**config.mk**
```make
export PLATFORM = ihp-sg13g2
export DESIGN_NAME = jam_cost_loader
export DESIGN_NICKNAME = d
export VERILOG_FILES = /design/src/rtl/jam_cost_loader.sv
export SDC_FILE = /design/constraint.sdc
export NUM_CORES = 1
export LEC_CHECK = 0
export BUFFER_PORTS_ARGS = -buffer_cell sg13g2_buf_2
export CORE_MARGIN = 22
export CORE_UTILIZATION = 50
export CTS_CLUSTER_SIZE = 5
export DETAILED_ROUTE_END_ITERATION = 8
export GPL_TIMING_DRIVEN = 0
export PLACE_DENSITY = 0.69
export SYNTH_ARGS = -nofsm -noshare
export SYNTH_HDL_FRONTEND = slang
export SYNTH_SLANG_ARGS = --single-unit
```
**constraint.sdc**
```tcl
create_clock -name CLK -period 1.6 [get_ports CLK]
set_input_delay 0.16 -clock CLK [delete_from_list [all_inputs] [get_ports CLK]]
set_output_delay 0.16 -clock CLK [all_outputs]
set_load 0.02 [all_outputs]
```
**src/rtl/jam_cost_loader.sv**
```systemverilog
// Purpose: loads an NxN cost matrix for the JAM engine, releases the engine, serves
//          its cost lookups, then captures its MinCost/MatchCount result.
// Latency: in_ready rises 1 cycle after start. Cost is combinational. The result is registered on the jam_valid edge.
// Backpressure: words move on in_valid&in_ready. The result is held in res_valid until res_ack.
//
// Ports:
//   CLK, RST                      clock, async active-high reset
//   start                         pulse in IDLE to begin a load/run job
//   in_valid/in_ready/in_data/in_last   row-major cost word stream (worker-major)
//   jam_rst                       engine reset, low only while the engine runs
//   W, J -> Cost                  engine cost lookup, zero outside RUN
//   jam_valid/jam_mincost/jam_matchcount   engine result strobe
//   res_valid/res_ack/res_mincost/res_matchcount   captured result handshake
//   err                           last job aborted (bad framing or watchdog), sticky to next start
module jam_cost_loader #(
    parameter int N       = 8,
    parameter int CW      = 7,
    parameter int SW      = 10,
    parameter int TO_W    = 19,
    parameter int TIMEOUT = 500000
) (
    input  logic          CLK,
    input  logic          RST,
    input  logic          start,
    input  logic          in_valid,
    output logic          in_ready,
    input  logic [CW-1:0] in_data,
    input  logic          in_last,
    output logic          jam_rst,
    input  logic [2:0]    W,
    input  logic [2:0]    J,
    output logic [CW-1:0] Cost,
    input  logic          jam_valid,
    input  logic [SW-1:0] jam_mincost,
    input  logic [3:0]    jam_matchcount,
    output logic          res_valid,
    input  logic          res_ack,
    output logic [SW-1:0] res_mincost,
    output logic [3:0]    res_matchcount,
    output logic          err
);

    localparam int AW = $clog2(N*N);
    localparam logic [AW-1:0]   LAST_IDX = AW'(N*N-1);
    localparam logic [TO_W-1:0] WD_LIMIT = TO_W'(TIMEOUT-1);

    typedef enum logic [1:0] {
        S_IDLE,
        S_LOAD,
        S_RUN,
        S_DONE
    } state_t;

    state_t        state;
    state_t        state_nxt;
    logic [AW-1:0] cnt;
    logic [TO_W-1:0] wd;
    logic [CW-1:0] mem [N*N];

    logic job_start;   // accepted start: clears counter and err
    logic accept;      // a load word is written this cycle
    logic err_set;     // framing error or watchdog expiry
    logic capture;     // engine result captured this cycle
    logic ack_done;    // result consumed

    // State register
    always_ff @(posedge CLK or posedge RST) begin
        if (RST) begin
            state <= S_IDLE;
        end else begin
            state <= state_nxt;
        end
    end

    // Next-state and per-cycle control strobes
    always_comb begin
        state_nxt = state;
        job_start = 1'b0;
        accept    = 1'b0;
        err_set   = 1'b0;
        capture   = 1'b0;
        ack_done  = 1'b0;
        case (state)
            S_IDLE: begin
                if (start) begin
                    job_start = 1'b1;
                    state_nxt = S_LOAD;
                end
            end
            S_LOAD: begin
                if (in_valid && in_ready) begin
                    accept = 1'b1;
                    if (cnt == LAST_IDX) begin
                        // The final word must carry in_last. Otherwise the frame is too long.
                        if (in_last) begin
                            state_nxt = S_RUN;
                        end else begin
                            err_set   = 1'b1;
                            state_nxt = S_IDLE;
                        end
                    end else if (in_last) begin
                        // The frame is short. The word is still written, but the job is aborted.
                        err_set   = 1'b1;
                        state_nxt = S_IDLE;
                    end
                end
            end
            S_RUN: begin
                // A result arriving on the expiry cycle takes priority over the abort.
                if (jam_valid) begin
                    capture   = 1'b1;
                    state_nxt = S_DONE;
                end else if (wd == WD_LIMIT) begin
                    err_set   = 1'b1;
                    state_nxt = S_IDLE;
                end
            end
            S_DONE: begin
                if (res_ack) begin
                    ack_done  = 1'b1;
                    state_nxt = S_IDLE;
                end
            end
            default: state_nxt = S_IDLE;
        endcase
    end

    // Registered outputs and datapath state. in_ready and jam_rst come from the
    // next state, so they change on the same edge as the state itself.
    always_ff @(posedge CLK or posedge RST) begin
        if (RST) begin
            in_ready       <= 1'b0;
            jam_rst        <= 1'b1;
            res_valid      <= 1'b0;
            res_mincost    <= '0;
            res_matchcount <= '0;
            err            <= 1'b0;
            cnt            <= '0;
            wd             <= '0;
        end else begin
            in_ready <= (state_nxt == S_LOAD);
            jam_rst  <= (state_nxt != S_RUN);

            if (job_start) begin
                cnt <= '0;
            end else if (accept) begin
                cnt <= cnt + AW'(1);
            end

            // The count restarts at zero on every RUN entry because RUN is always
            // preceded by at least one non-RUN cycle.
            if (state == S_RUN) begin
                wd <= wd + TO_W'(1);
            end else begin
                wd <= '0;
            end

            if (job_start) begin
                err <= 1'b0;
            end else if (err_set) begin
                err <= 1'b1;
            end

            if (capture) begin
                res_valid      <= 1'b1;
                res_mincost    <= jam_mincost;
                res_matchcount <= jam_matchcount;
            end else if (ack_done) begin
                res_valid <= 1'b0;
            end
        end
    end

    // Matrix storage. It has no reset; contents are only meaningful after a complete load.
    always_ff @(posedge CLK) begin
        if (accept) begin
            mem[cnt] <= in_data;
        end
    end

    assign Cost = (state == S_RUN) ? mem[{W, J}] : '0;

endmodule

```
==> reports/results.tsv, run 1 <==
metric	value	unit
status	finished with violations	
violations	fanout limit, setup timing	
ys_ff_latch	493	
setup_tns	-0.646	ns
clock.fmax	0.561	GHz
synth_area	42900	um2
dr.pass1.iters	5	
start_util	0.504	
crit_path_max_incr_delay	0.28	ns
arrival	1.62	ns
postSynthAreaPerCell	25.9	um2
core-area	85100	um2
grt_max_degree	17	
die_h	337	um
post-place-ws	-1.87	ns
clk_latency	0.33	ns
drtIter0Drc	1033	
vias_per_cell	6.44	
grt_pass1_wl	149	mm
maxSlewViolCount	0	
post_dp_cell_area	47300	um2
fin_crit	1.78	ns
dieArea	113000	um2
ys_warn_count	1	
ir_drop	20.2	mV
cp_slowest_cell	mux4_1	
cp_cell_sequence	mux4_1, mux4_1, o21ai_1, nor4_1, nand3b_1, buf_2	
n_tap_cell	0	
tritoncts	built	
slew_headroom	0.837	
gp_congestion	0.496	
grt_overflow	0	
fill_cells	3637	
syn_to_final_growth	29.0	%
dp_hpwl	79.5	mm
cp_data_required_time	1.44	ns
ioPinCount	59	
ys_seq_area_frac	0.563	
crit_path_max_fanout	2	
ant_nets	0	
clockRootBuffer	buf_16	
clkTransAtPathRegs	0.02	ns
period_share	1.11	
drv_fanout	1	
startpoint_type	flip-flop	
antenna_found_initial	1	
synth_top_area_frac	0.563	
routedWlPerCell	44.0	um
ys_top_cells_by_area	dfrbpq_1 (56%), mux2_1 (20%), mux4_1 (10%)	
htreeDepth	4	
cap_violations	0	
multi_input_comb_area	16400	um2
drt_drc_violations_left	0	
cts.sinks	493	
setup_violations	7	
post_synth_num_cell_types	37	
register_area	24200	um2
fp.dieW	337	um
min_path_type	in2reg	
via_count	15600	
clockBufferDepth	3	
crit_path_end_kind	output pin	
port_buffers	45	
fin_nets	2449	
p_total	36.3	mW
wirelength	107	mm
pwr_density_cell	655	nW/um2
finalInstanceArea	55300	um2
hold_slack	0.0735	ns
setup_slack	-0.182	ns
drive_above_1_share	0.169	
numCtsBuffers	116	
fin_skew	0.00884	ns
p_leak	2360	nW
final-hold-violation-count	0	
syn_inst	1653	
antenna_cells	0	
cp_common_cell	mux4_1	
worst_pin_slew	0.410	ns
rsz0062_at_grt	yes	
grt_usage	0.123	
crit_type	reg2out	
std_cell_rows	77	
grt_pass1_vias	16200	
synth_top_area_cell	dfrbpq_1	
-- per-layer routing --
| metal | track usage | wire length [um] |
|---|---|---|
| Metal3 | 0.196 | 47800 |
| Metal4 | 0.0118 | 6080 |
| Metal2 | 0.295 | 52900 |
| Metal5 | 0 | 60 |
-- final timing paths --
kind	slack, ns	end	from	cells past startpoint
min in group asynchronous	0.26	wd[8]$_DFF_PP0_	RST	3
setup reg to reg	0.04	in_ready$_DFF_PP0_	cnt[4]$_DFFE_PP0P_	10
max in group asynchronous	0.74	res_mincost[4]$_DFFE_PP0P_	RST	5
hold reg to reg	0.31	mem[58][4]$_DFFE_PP_	mem[58][4]$_DFFE_PP_	1
setup / recovery	-0.18	Cost[2]	mem[13][2]$_DFFE_PP_	6
hold / removal	0.07	res_valid$_DFFE_PP0P_	jam_valid	3
-- registers in the layout (all words and copies together), names as in the netlist --
signal          flops
jam_rst             1
in_ready            1
state               2
err                 1
mem               448
res_mincost        10
wd                 19
cnt                 6
res_valid           1
res_matchcount      4
-- synthesized netlist by cell type (all sizes together) --
cell    number
nand2       69
inv         14
nand4       12
o21ai       20
nand3b       6
and2        16
nor3        19
a21o         3
nand2b      19
a22oi       11
or4          1
nand3       25
nor4         9
buf        200
xnor2        9
tiehi        1
xor2        11
or3          3
or2          6
nor2b       21
mux4       114
dfrbpq     493
mux2       476
and4         6
a221oi       5
a21oi       14
nor2        64
and3         6
-- kinds of logic (layout without fill, tap and decap cells) --
logic type,count (synthesis),count (layout),synth area share
compound gates,53,53,0.0126
xor+xnor,20,20,0.00677
buf+inv,214,541,0.0555
flops,493,493,0.563
mux,590,590,0.303
other cells,1,448,0.000169
simple gates,282,282,0.0592
-- repair_timing --
action,4_1_cts,5_1_grt
hold buffers,15,0
resized for setup,188,27
setup buffers,22,16
endpoints found under the hold margin,16,0
endpoints found under the setup margin,135,49
pin swaps,21,14
-- layout make-up --
cell class,count,area share
plain buffers,198,0.0501
clock buffers,129,0.106
clock inverters,1,0.000131
inverters,14,0.00154
multi-input cells,945,0.297
flip-flops and latches,493,0.437
tie cells,448,0.0588
repair buffers,199,0.0497
-- through the flow --
stage	utilization	std cells
final	0.650	2427
after global routing	0.650	2427
after CTS	0.647	2413
after detailed placement	0.556	2247
after global placement	0.547	2145
after floorplan	-	2100
-- placed cells by master, fill, tap and decap left out, drive strengths merged, types with 5 or more instances in the layout --
cell,instances
buf,511
dfrbpq,493
mux2,476
tiehi,448
mux4,114
nand2,69
nor2,64
nand3,25
nor2b,21
o21ai,20
nand2b,19
nor3,19
and2,16
dlygate4sd3,15
inv,15
a21oi,14
nand4,12
xor2,11
a22oi,11
xnor2,9
nor4,9
nand3b,6
or2,6
and4,6
and3,6
a221oi,5
-- critical path: cells and delay by family, from the launching register on --
kind / cells / cell delay (ns)
and+or+nand+nor: 2 / 0.29
AOI/OAI and AO/OA: 1 / 0.14
buffers and inverters: 1 / 0.16
muxes: 2 / 0.52
DFF: 1 / 0.17
-- where the power goes --
group | internal (mW) | switching [mW]
Combinational | 1.13 | 1.12
Clock | 11.7 | 4.64
Sequential | 17.5 | 0.191
Total | 30.3 | 5.95
No activity file was read; power rests on OpenSTA's default activity.
==> inputs of run 2 (changes only) <==
--- a/config.mk
+++ b/config.mk
@@ -5,6 +5,7 @@
 export SDC_FILE = /design/constraint.sdc
 export NUM_CORES = 1
 export LEC_CHECK = 0
+export ABC_AREA = 1
 export BUFFER_PORTS_ARGS = -buffer_cell sg13g2_buf_2
 export CORE_MARGIN = 22
 export CORE_UTILIZATION = 50
==> run 2 against run 1 <==
  * The flow still finishes with violations (fanout limit, setup timing)
  * Clock power about the same
  * Synthesized area down 0.91%
  * Setup slack worse by 0.11 ns
  * Combinational power is 44% higher
  * Critical path type is now in2out
  * Critical endpoint is now Cost[0]
  * Largest cell class unchanged
  * Highest routed layer unchanged
==> reports/results.tsv, run 2 <==
metric	value	unit	change
die_h	336	um	-0.39%
syn_inst	2711		+64%
vias_per_cell	6.81		+5.7%
gp_congestion	0.573		+16%
dp_hpwl	109	mm	+37%
std_cell_rows	76		-1.3%
routedWlPerCell	41.1	um	-6.7%
ys_ff_latch	493		unchanged
ant_nets	0		unchanged
setup_violations	7		unchanged
status	finished with violations		
tritoncts	built		
numCtsBuffers	116		unchanged
hold_slack	0.124	ns	+0.0503 ns
grt_pass1_vias	22800		+41%
cap_violations	0		unchanged
ys_seq_area_frac	0.568		+0.00515
post_synth_num_cell_types	27		-27%
htreeDepth	4		unchanged
final-hold-violation-count	0		unchanged
start_util	0.508		+0.00368
setup_slack	-0.292	ns	-0.110 ns
slew_headroom	0.823		-0.0140
clockBufferDepth	3		unchanged
ys_top_cells_by_area	dfrbpq_1 (57%), o21ai_1 (13%), nand2_1 (10%)		
cts.sinks	493		unchanged
synth_xor_area_frac	0		-0.00677
arrival	1.73	ns	+0.11 ns
drv_fanout	1		unchanged
synthSimpleGateAreaFrac	0.178		+0.119
crit_type	in2out		
antenna_cells	0		unchanged
cp_common_cell	buf_16		
maxSlewViolCount	0		unchanged
dieArea	113000	um2	-0.79%
drive_above_1_share	0.155		-0.0147
clockRootBuffer	buf_16		
rsz0062_at_grt	yes		
min_path_type	in2reg		
final_cell_mix	o21ai_1 (598), nand2_1 (534), dfrbpq_1 (484), tiehi (448), buf_1 (269)		
hp-start	in_last		
fp.dieW	336	um	-0.39%
p_total	37.6	mW	+3.8%
cp_data_required_time	1.44	ns	about the same
mostFrequentLayoutCell	o21ai_1		
clk_latency	0.35	ns	+0.02 ns
grt_overflow	0		unchanged
p_leak	2060	nW	-13%
ioPinCount	59		unchanged
yosysMostFrequentCell	o21ai_1		
synth-compound-area-share	0.186		+0.173
antenna_found_initial	0		-1
worst_pin_slew	0.445	ns	+0.0350 ns
wl_metal4	23.1	mm	+280%
cp_slowest_cell	a21oi_2		
crit_path_max_incr_delay	0.18	ns	-0.10 ns
r2r-start	state[1]$_DFF_PP0_		
pwr_density_cell	639	nW/um2	-2.4%
fin_nets	3670		+50%
violations	fanout limit, setup timing		
grt_usage	0.169		+0.0461
ys.flop_type	dfrbpq_1		
postSynthAreaPerCell	15.7	um2	-40%
startpoint_type	input pin		
setup.worst_path.start	J[2]		
highest_layer	Metal5		
n_tap_cell	0		unchanged
setup_tns	-1.68	ns	-1.03 ns
drtIter0Drc	2733		+160%
period_share	1.18		+0.0690
cp_cell_sequence	buf_16, buf_16, buf_16, buf_16, buf_16, buf_16, buf_1, a21oi_1, a22oi_1, nand2b_1, nand3_1, nand3_1, nand3_1, a21oi_2, buf_8		
yosys-top-cells-count	o21ai_1 (598), nand2_1 (584), dfrbpq_1 (493)		
clkTransAtPathRegs	0.02	ns	about the same
synth_top_area_cell	dfrbpq_1		
via_count	24800		+59%
synth_area	42500	um2	-0.91%
wl_metal3	65.3	mm	+37%
largest_reg_flops	448		unchanged
ir_drop	16.6	mV	-18%
drt_drc_violations_left	0		unchanged
port_buffers	53		+18%
synth_mux_area_frac	0.00598		-0.297
core-area	83700	um2	-1.6%
grt_pass1_wl	202	mm	+36%
synth_comb_area_leader	compound AO/OA/AOI/OAI gates		
fin_skew	0.00683	ns	-0.00201 ns
syn_to_final_growth	38.4	%	
largest_register	mem		
ys_warn_count	1		unchanged
fin_crit	1.89	ns	+0.110 ns
dr.pass1.iters	5		unchanged
clock.fmax	0.529	GHz	-5.8%
metal2_length	58.2	mm	+10%
crit_path_max_fanout	8		+6
wirelength	150	mm	+40%
top_regs	mem (448), wd (19), res_mincost (10)		
crit_path_end_kind	output pin		
synth_top_area_frac	0.568		+0.00515
grt_max_degree	17		unchanged
run 2: cell types whose count changed in the layout (fill, tap and decap cells not counted), moves of 55 or more:
cell | previous run | this run
o21ai_1 | 20 | 598
nand3_1 | 25 | 192
buf_8 | 49 | 104
buf_1 | 156 | 269
nand2_1 | 57 | 534
a21oi_1 | 14 | 184
mux4_1 | 114 | 0
inv_1 | 11 | 148
mux2_1 | 475 | 14
run 2: through the flow:
step | setup WS, ns | cell area [um2] | utilization | std cells
global placement | -1.04 | 46200 | 0.552 | 3211
detailed placement | -1.43 | 47800 | 0.571 | 3430
CTS | -0.224 | 57900 | 0.692 | 3630
finish | -0.292 | 58800 | 0.703 | 3648
global route | -0.341 | 58800 | 0.703 | 3648
floorplan | 0.124 | 45700 | - | 3158
run 2: layer usage:
layer   global-route usage  vias to the layer above
Metal5             0.00689                        -
Metal4              0.0399                      281
Metal3               0.273                     2141
Metal2               0.369                    11500
Metal1                   -                    10900
run 2: cell type report:
| cell class | count | area, um2 |
|---|---|---|
| fillers | 3672 | 24900 |
| flip-flops and latches | 493 | 24200 |
| inverters | 161 | 914 |
| tie cells | 448 | 3250 |
| repair buffers | 379 | 5600 |
| clock inverters | 1 | 7.26 |
| plain buffers | 222 | 2920 |
| clock buffers | 129 | 5850 |
| multi-input cells | 1815 | 16100 |
run 2: final timing paths:
path / slack [ns] / endpoint / cells after the start
min in group asynchronous: 0.28 / cnt[4]$_DFFE_PP0P_ / 3
worst min-delay path: 0.12 / err$_DFFE_PP0P_ / 4
worst max register to register: 0.02 / mem[57][3]$_DFFE_PP_ / 11
worst max-delay path: -0.29 / Cost[0] / 15
worst min register to register: 0.28 / mem[56][4]$_DFFE_PP_ / 2
max in group asynchronous: 0.84 / wd[11]$_DFF_PP0_ / 5
run 2: worst max-delay path, delay by kind of cell:
kind | cells | cell delay (ns)
AND/OR/NAND/NOR | 4 | 0.46
AO/OA/AOI/OAI | 3 | 0.38
buffers and inverters | 8 | 0.72
run 2: kinds of logic (layout without fill, tap and decap cells):
family | Yosys count | in the layout
other | 1 | 448
muxes | 14 | 14
DFF | 493 | 493
AOI/OAI and AO/OA | 852 | 852
and+or+nand+nor | 949 | 949
buffers and inverters | 402 | 892
run 2: power breakdown:
| group | internal (mW) | switching, mW |
|---|---|---|
| combinational | 1.21 | 2.03 |
| clock | 11.7 | 4.74 |
| sequential | 17.7 | 0.276 |
run 2: timing repair:
item	4_1_cts	5_1_grt
hold buffers	15	0
endpoints found under the setup margin	465	348
endpoints found under the hold margin	15	0
gates resized for setup	565	142
setup buffers	59	39
pin swaps	79	55
==> inputs of run 3 (changes only) <==
--- a/config.mk
+++ b/config.mk
@@ -6,13 +6,13 @@
 export NUM_CORES = 1
 export LEC_CHECK = 0
 export ABC_AREA = 1
-export BUFFER_PORTS_ARGS = -buffer_cell sg13g2_buf_2
 export CORE_MARGIN = 22
 export CORE_UTILIZATION = 50
 export CTS_CLUSTER_SIZE = 5
 export DETAILED_ROUTE_END_ITERATION = 8
+export DONT_BUFFER_PORTS = 1
 export GPL_TIMING_DRIVEN = 0
-export PLACE_DENSITY = 0.69
+export PLACE_DENSITY = 0.68
 export SYNTH_ARGS = -nofsm -noshare
 export SYNTH_HDL_FRONTEND = slang
 export SYNTH_SLANG_ARGS = --single-unit
==> run 3 against run 2 <==
  * Critical endpoint unchanged
  * The run still ends with fanout limit, setup timing unresolved
  * Register-to-register slack lost 0.11 ns
  * Hold slack lost 0.073 ns
  * Non-clock buffer count grew 13
  * Fmax grew 4.2%
  * Cell area grew 1.7%
  * Highest routed layer unchanged
  * Combinational power shrank 4%
  * Wire length grew 1.8%
  * Final cell count grew 0.36%
  * Core utilization grew 1.2 points
  * Clock skew grew 0.0039 ns
  * Sequential cell count is the same
==> reports/results.tsv, run 3 (synthesis results as in run 2) <==
metric	value	unit	change
status	finished with violations		
violations	fanout limit, setup timing		
layoutNonFillerInstCount	3661		+0.36%
wl_metal3	65.3	mm	about the same
setup_slack	-0.216	ns	+0.0762 ns
wirelength	153	mm	+1.8%
core-area	83700	um2	unchanged
grt_pass1_vias	22800		+0.14%
drive_above_1_share	0.159		+0.00437
worst_pin_slew	0.442	ns	-0.00309 ns
drtIter0Drc	2820		+3.2%
maxSlewViolCount	0		unchanged
cp_data_required_time	1.44	ns	about the same
syn_to_final_growth	40.8	%	
ir_drop	20.2	mV	+21%
drt_drc_violations_left	0		unchanged
ioPinCount	59		unchanged
crit_type	in2out		
clkPwrFrac	0.435		about the same
fin_crit	1.82	ns	-0.0762 ns
fin_nets	3683		+0.35%
metal2_length	58.6	mm	+0.67%
p_leak	2040	nW	-1.0%
startpoint_type	input pin		
fill_cells	3516		-4.2%
dieArea	113000	um2	unchanged
finalInstanceArea	59800	um2	+1.7%
swShare	0.187		-0.000992
place_inst	3377		-1.5%
vias_per_cell	6.79		-0.22%
n_tap_cell	0		unchanged
largest_reg_flops	448		unchanged
p_total	37.6	mW	-0.10%
ant_nets	0		unchanged
hold_path_depth	3		-1
antenna_found_initial	0		unchanged
setup_tns	-3.51	ns	-1.82 ns
period_share	1.13		-0.0476
post-place-ws	-1.26	ns	+0.169 ns
setup_violations	79		+72
grt_overflow	0		unchanged
grt_pass1_wl	204	mm	+0.98%
via_count	24900		+0.14%
multi_input_comb_area	16200	um2	+0.41%
rsz0062_at_grt	yes		
final_cell_mix	o21ai_1 (598), nand2_1 (501), dfrbpq_1 (481), tiehi (448), buf_1 (289)		
cap_violations	0		unchanged
arrival	1.66	ns	-0.07 ns
std_cell_rows	76		unchanged
clockBufferDepth	3		unchanged
numCtsBuffers	116		unchanged
port_buffers	0		-100%
tritoncts	built		
p_seq_frac	0.481		+0.003
slew_headroom	0.824		+0.00123
postLayoutCoreUtil	0.715		+0.0122
hold_slack	0.0507	ns	-0.0731 ns
grt_max_degree	17		unchanged
routedWlPerCell	41.7	um	+1.4%
mostFrequentLayoutCell	o21ai_1		
cts.sinks	493		unchanged
clk_latency	0.34	ns	about the same
p_switching	7.01	mW	-0.63%
pwr_density_cell	628	nW/um2	-1.8%
combPwrFrac	0.083		-0.003
grt_usage	0.170		+0.000974
antenna_cells	0		unchanged
clockRootBuffer	buf_16		
fp.dieW	336	um	unchanged
clock.fmax	0.551	GHz	+4.2%
gp_congestion	0.594		+3.6%
clkTransAtPathRegs	0.02	ns	about the same
post_dp_cell_area	47300	um2	-1.0%
dr.pass1.iters	5		unchanged
min_path_type	in2reg		
worstRegToRegCells	15		+4
htreeDepth	4		unchanged
top_regs	mem (448), wd (19), res_mincost (10)		
start_util	0.508		unchanged
drv_fanout	1		unchanged
wl_metal4	25.1	mm	+8.6%
internal-power	30.6	mW	about the same
fin_skew	0.0107	ns	+0.00387 ns
register_area	24200	um2	about the same
dp_hpwl	110	mm	+0.60%
final-hold-violation-count	0		unchanged
largest_register	mem		
die_h	336	um	unchanged
crit_path_max_fanout	8		unchanged
crit_path_end_kind	output pin		
## run 3: worst paths after layout
check	start	end	slack, ns
setup / recovery	J[2]	Cost[0]	-0.22
hold reg to reg	wd[0]$_DFF_PP0_	wd[0]$_DFF_PP0_	0.27
min in group asynchronous	RST	wd[15]$_DFF_PP0_	0.19
max in group asynchronous	RST	wd[12]$_DFF_PP0_	0.94
setup reg to reg	state[0]$_DFF_PP0_	mem[15][1]$_DFFE_PP_	-0.09
hold / removal	res_ack	res_valid$_DFFE_PP0P_	0.05
## run 3: timing repair
item,4_1_cts,5_1_grt
setup buffers,61,110
hold buffers,16,0
hold endpoints to repair,16,0
pin swaps,80,57
gates resized for setup,597,249
cloned,0,0
setup endpoints to repair,465,331
## run 3: worst max-delay path, stage by stage
cell and delay (ns):
buf_16 0.05, buf_16 0.08, buf_2 0.13, buf_8 0.13
a21o_1 0.14, a21oi_1 0.05, o21ai_1 0.20, nand3_1 0.27
nand3_1 0.10, nand3_1 0.11, a21oi_2 0.21
## run 3: area by class of cell
class / count / area share
sequential: 493 / 0.404
multi-input combinational: 1815 / 0.270
timing repair buffer: 401 / 0.108
clock buffer: 129 / 0.0978
tie: 448 / 0.0543
buffer: 213 / 0.0502
inverter: 161 / 0.0152
clock inverter: 1 / 0.000121
## run 3: per-layer routing
| metal | vias to the layer above | track usage | share of wire |
|---|---|---|---|
| Metal3 | 2239 | 0.273 | 0.43 |
| Metal2 | 11400 | 0.359 | 0.38 |
| Metal4 | 323 | 0.0560 | 0.16 |
| Metal5 | - | 0.00498 | 0.023 |
| Metal1 | 11000 | - | - |
## run 3: power groups by stage
stage,clock network (mW),logic (mW),registers [mW]
2_1_floorplan,0,1.19,18.1
3_3_place_gp,0,1.92,18.2
3_5_place_dp,0,2.13,18.2
4_1_cts,16.2,2.75,18.1
5_1_grt,16.7,3.24,18.1
6_report,16.4,3.12,18.1
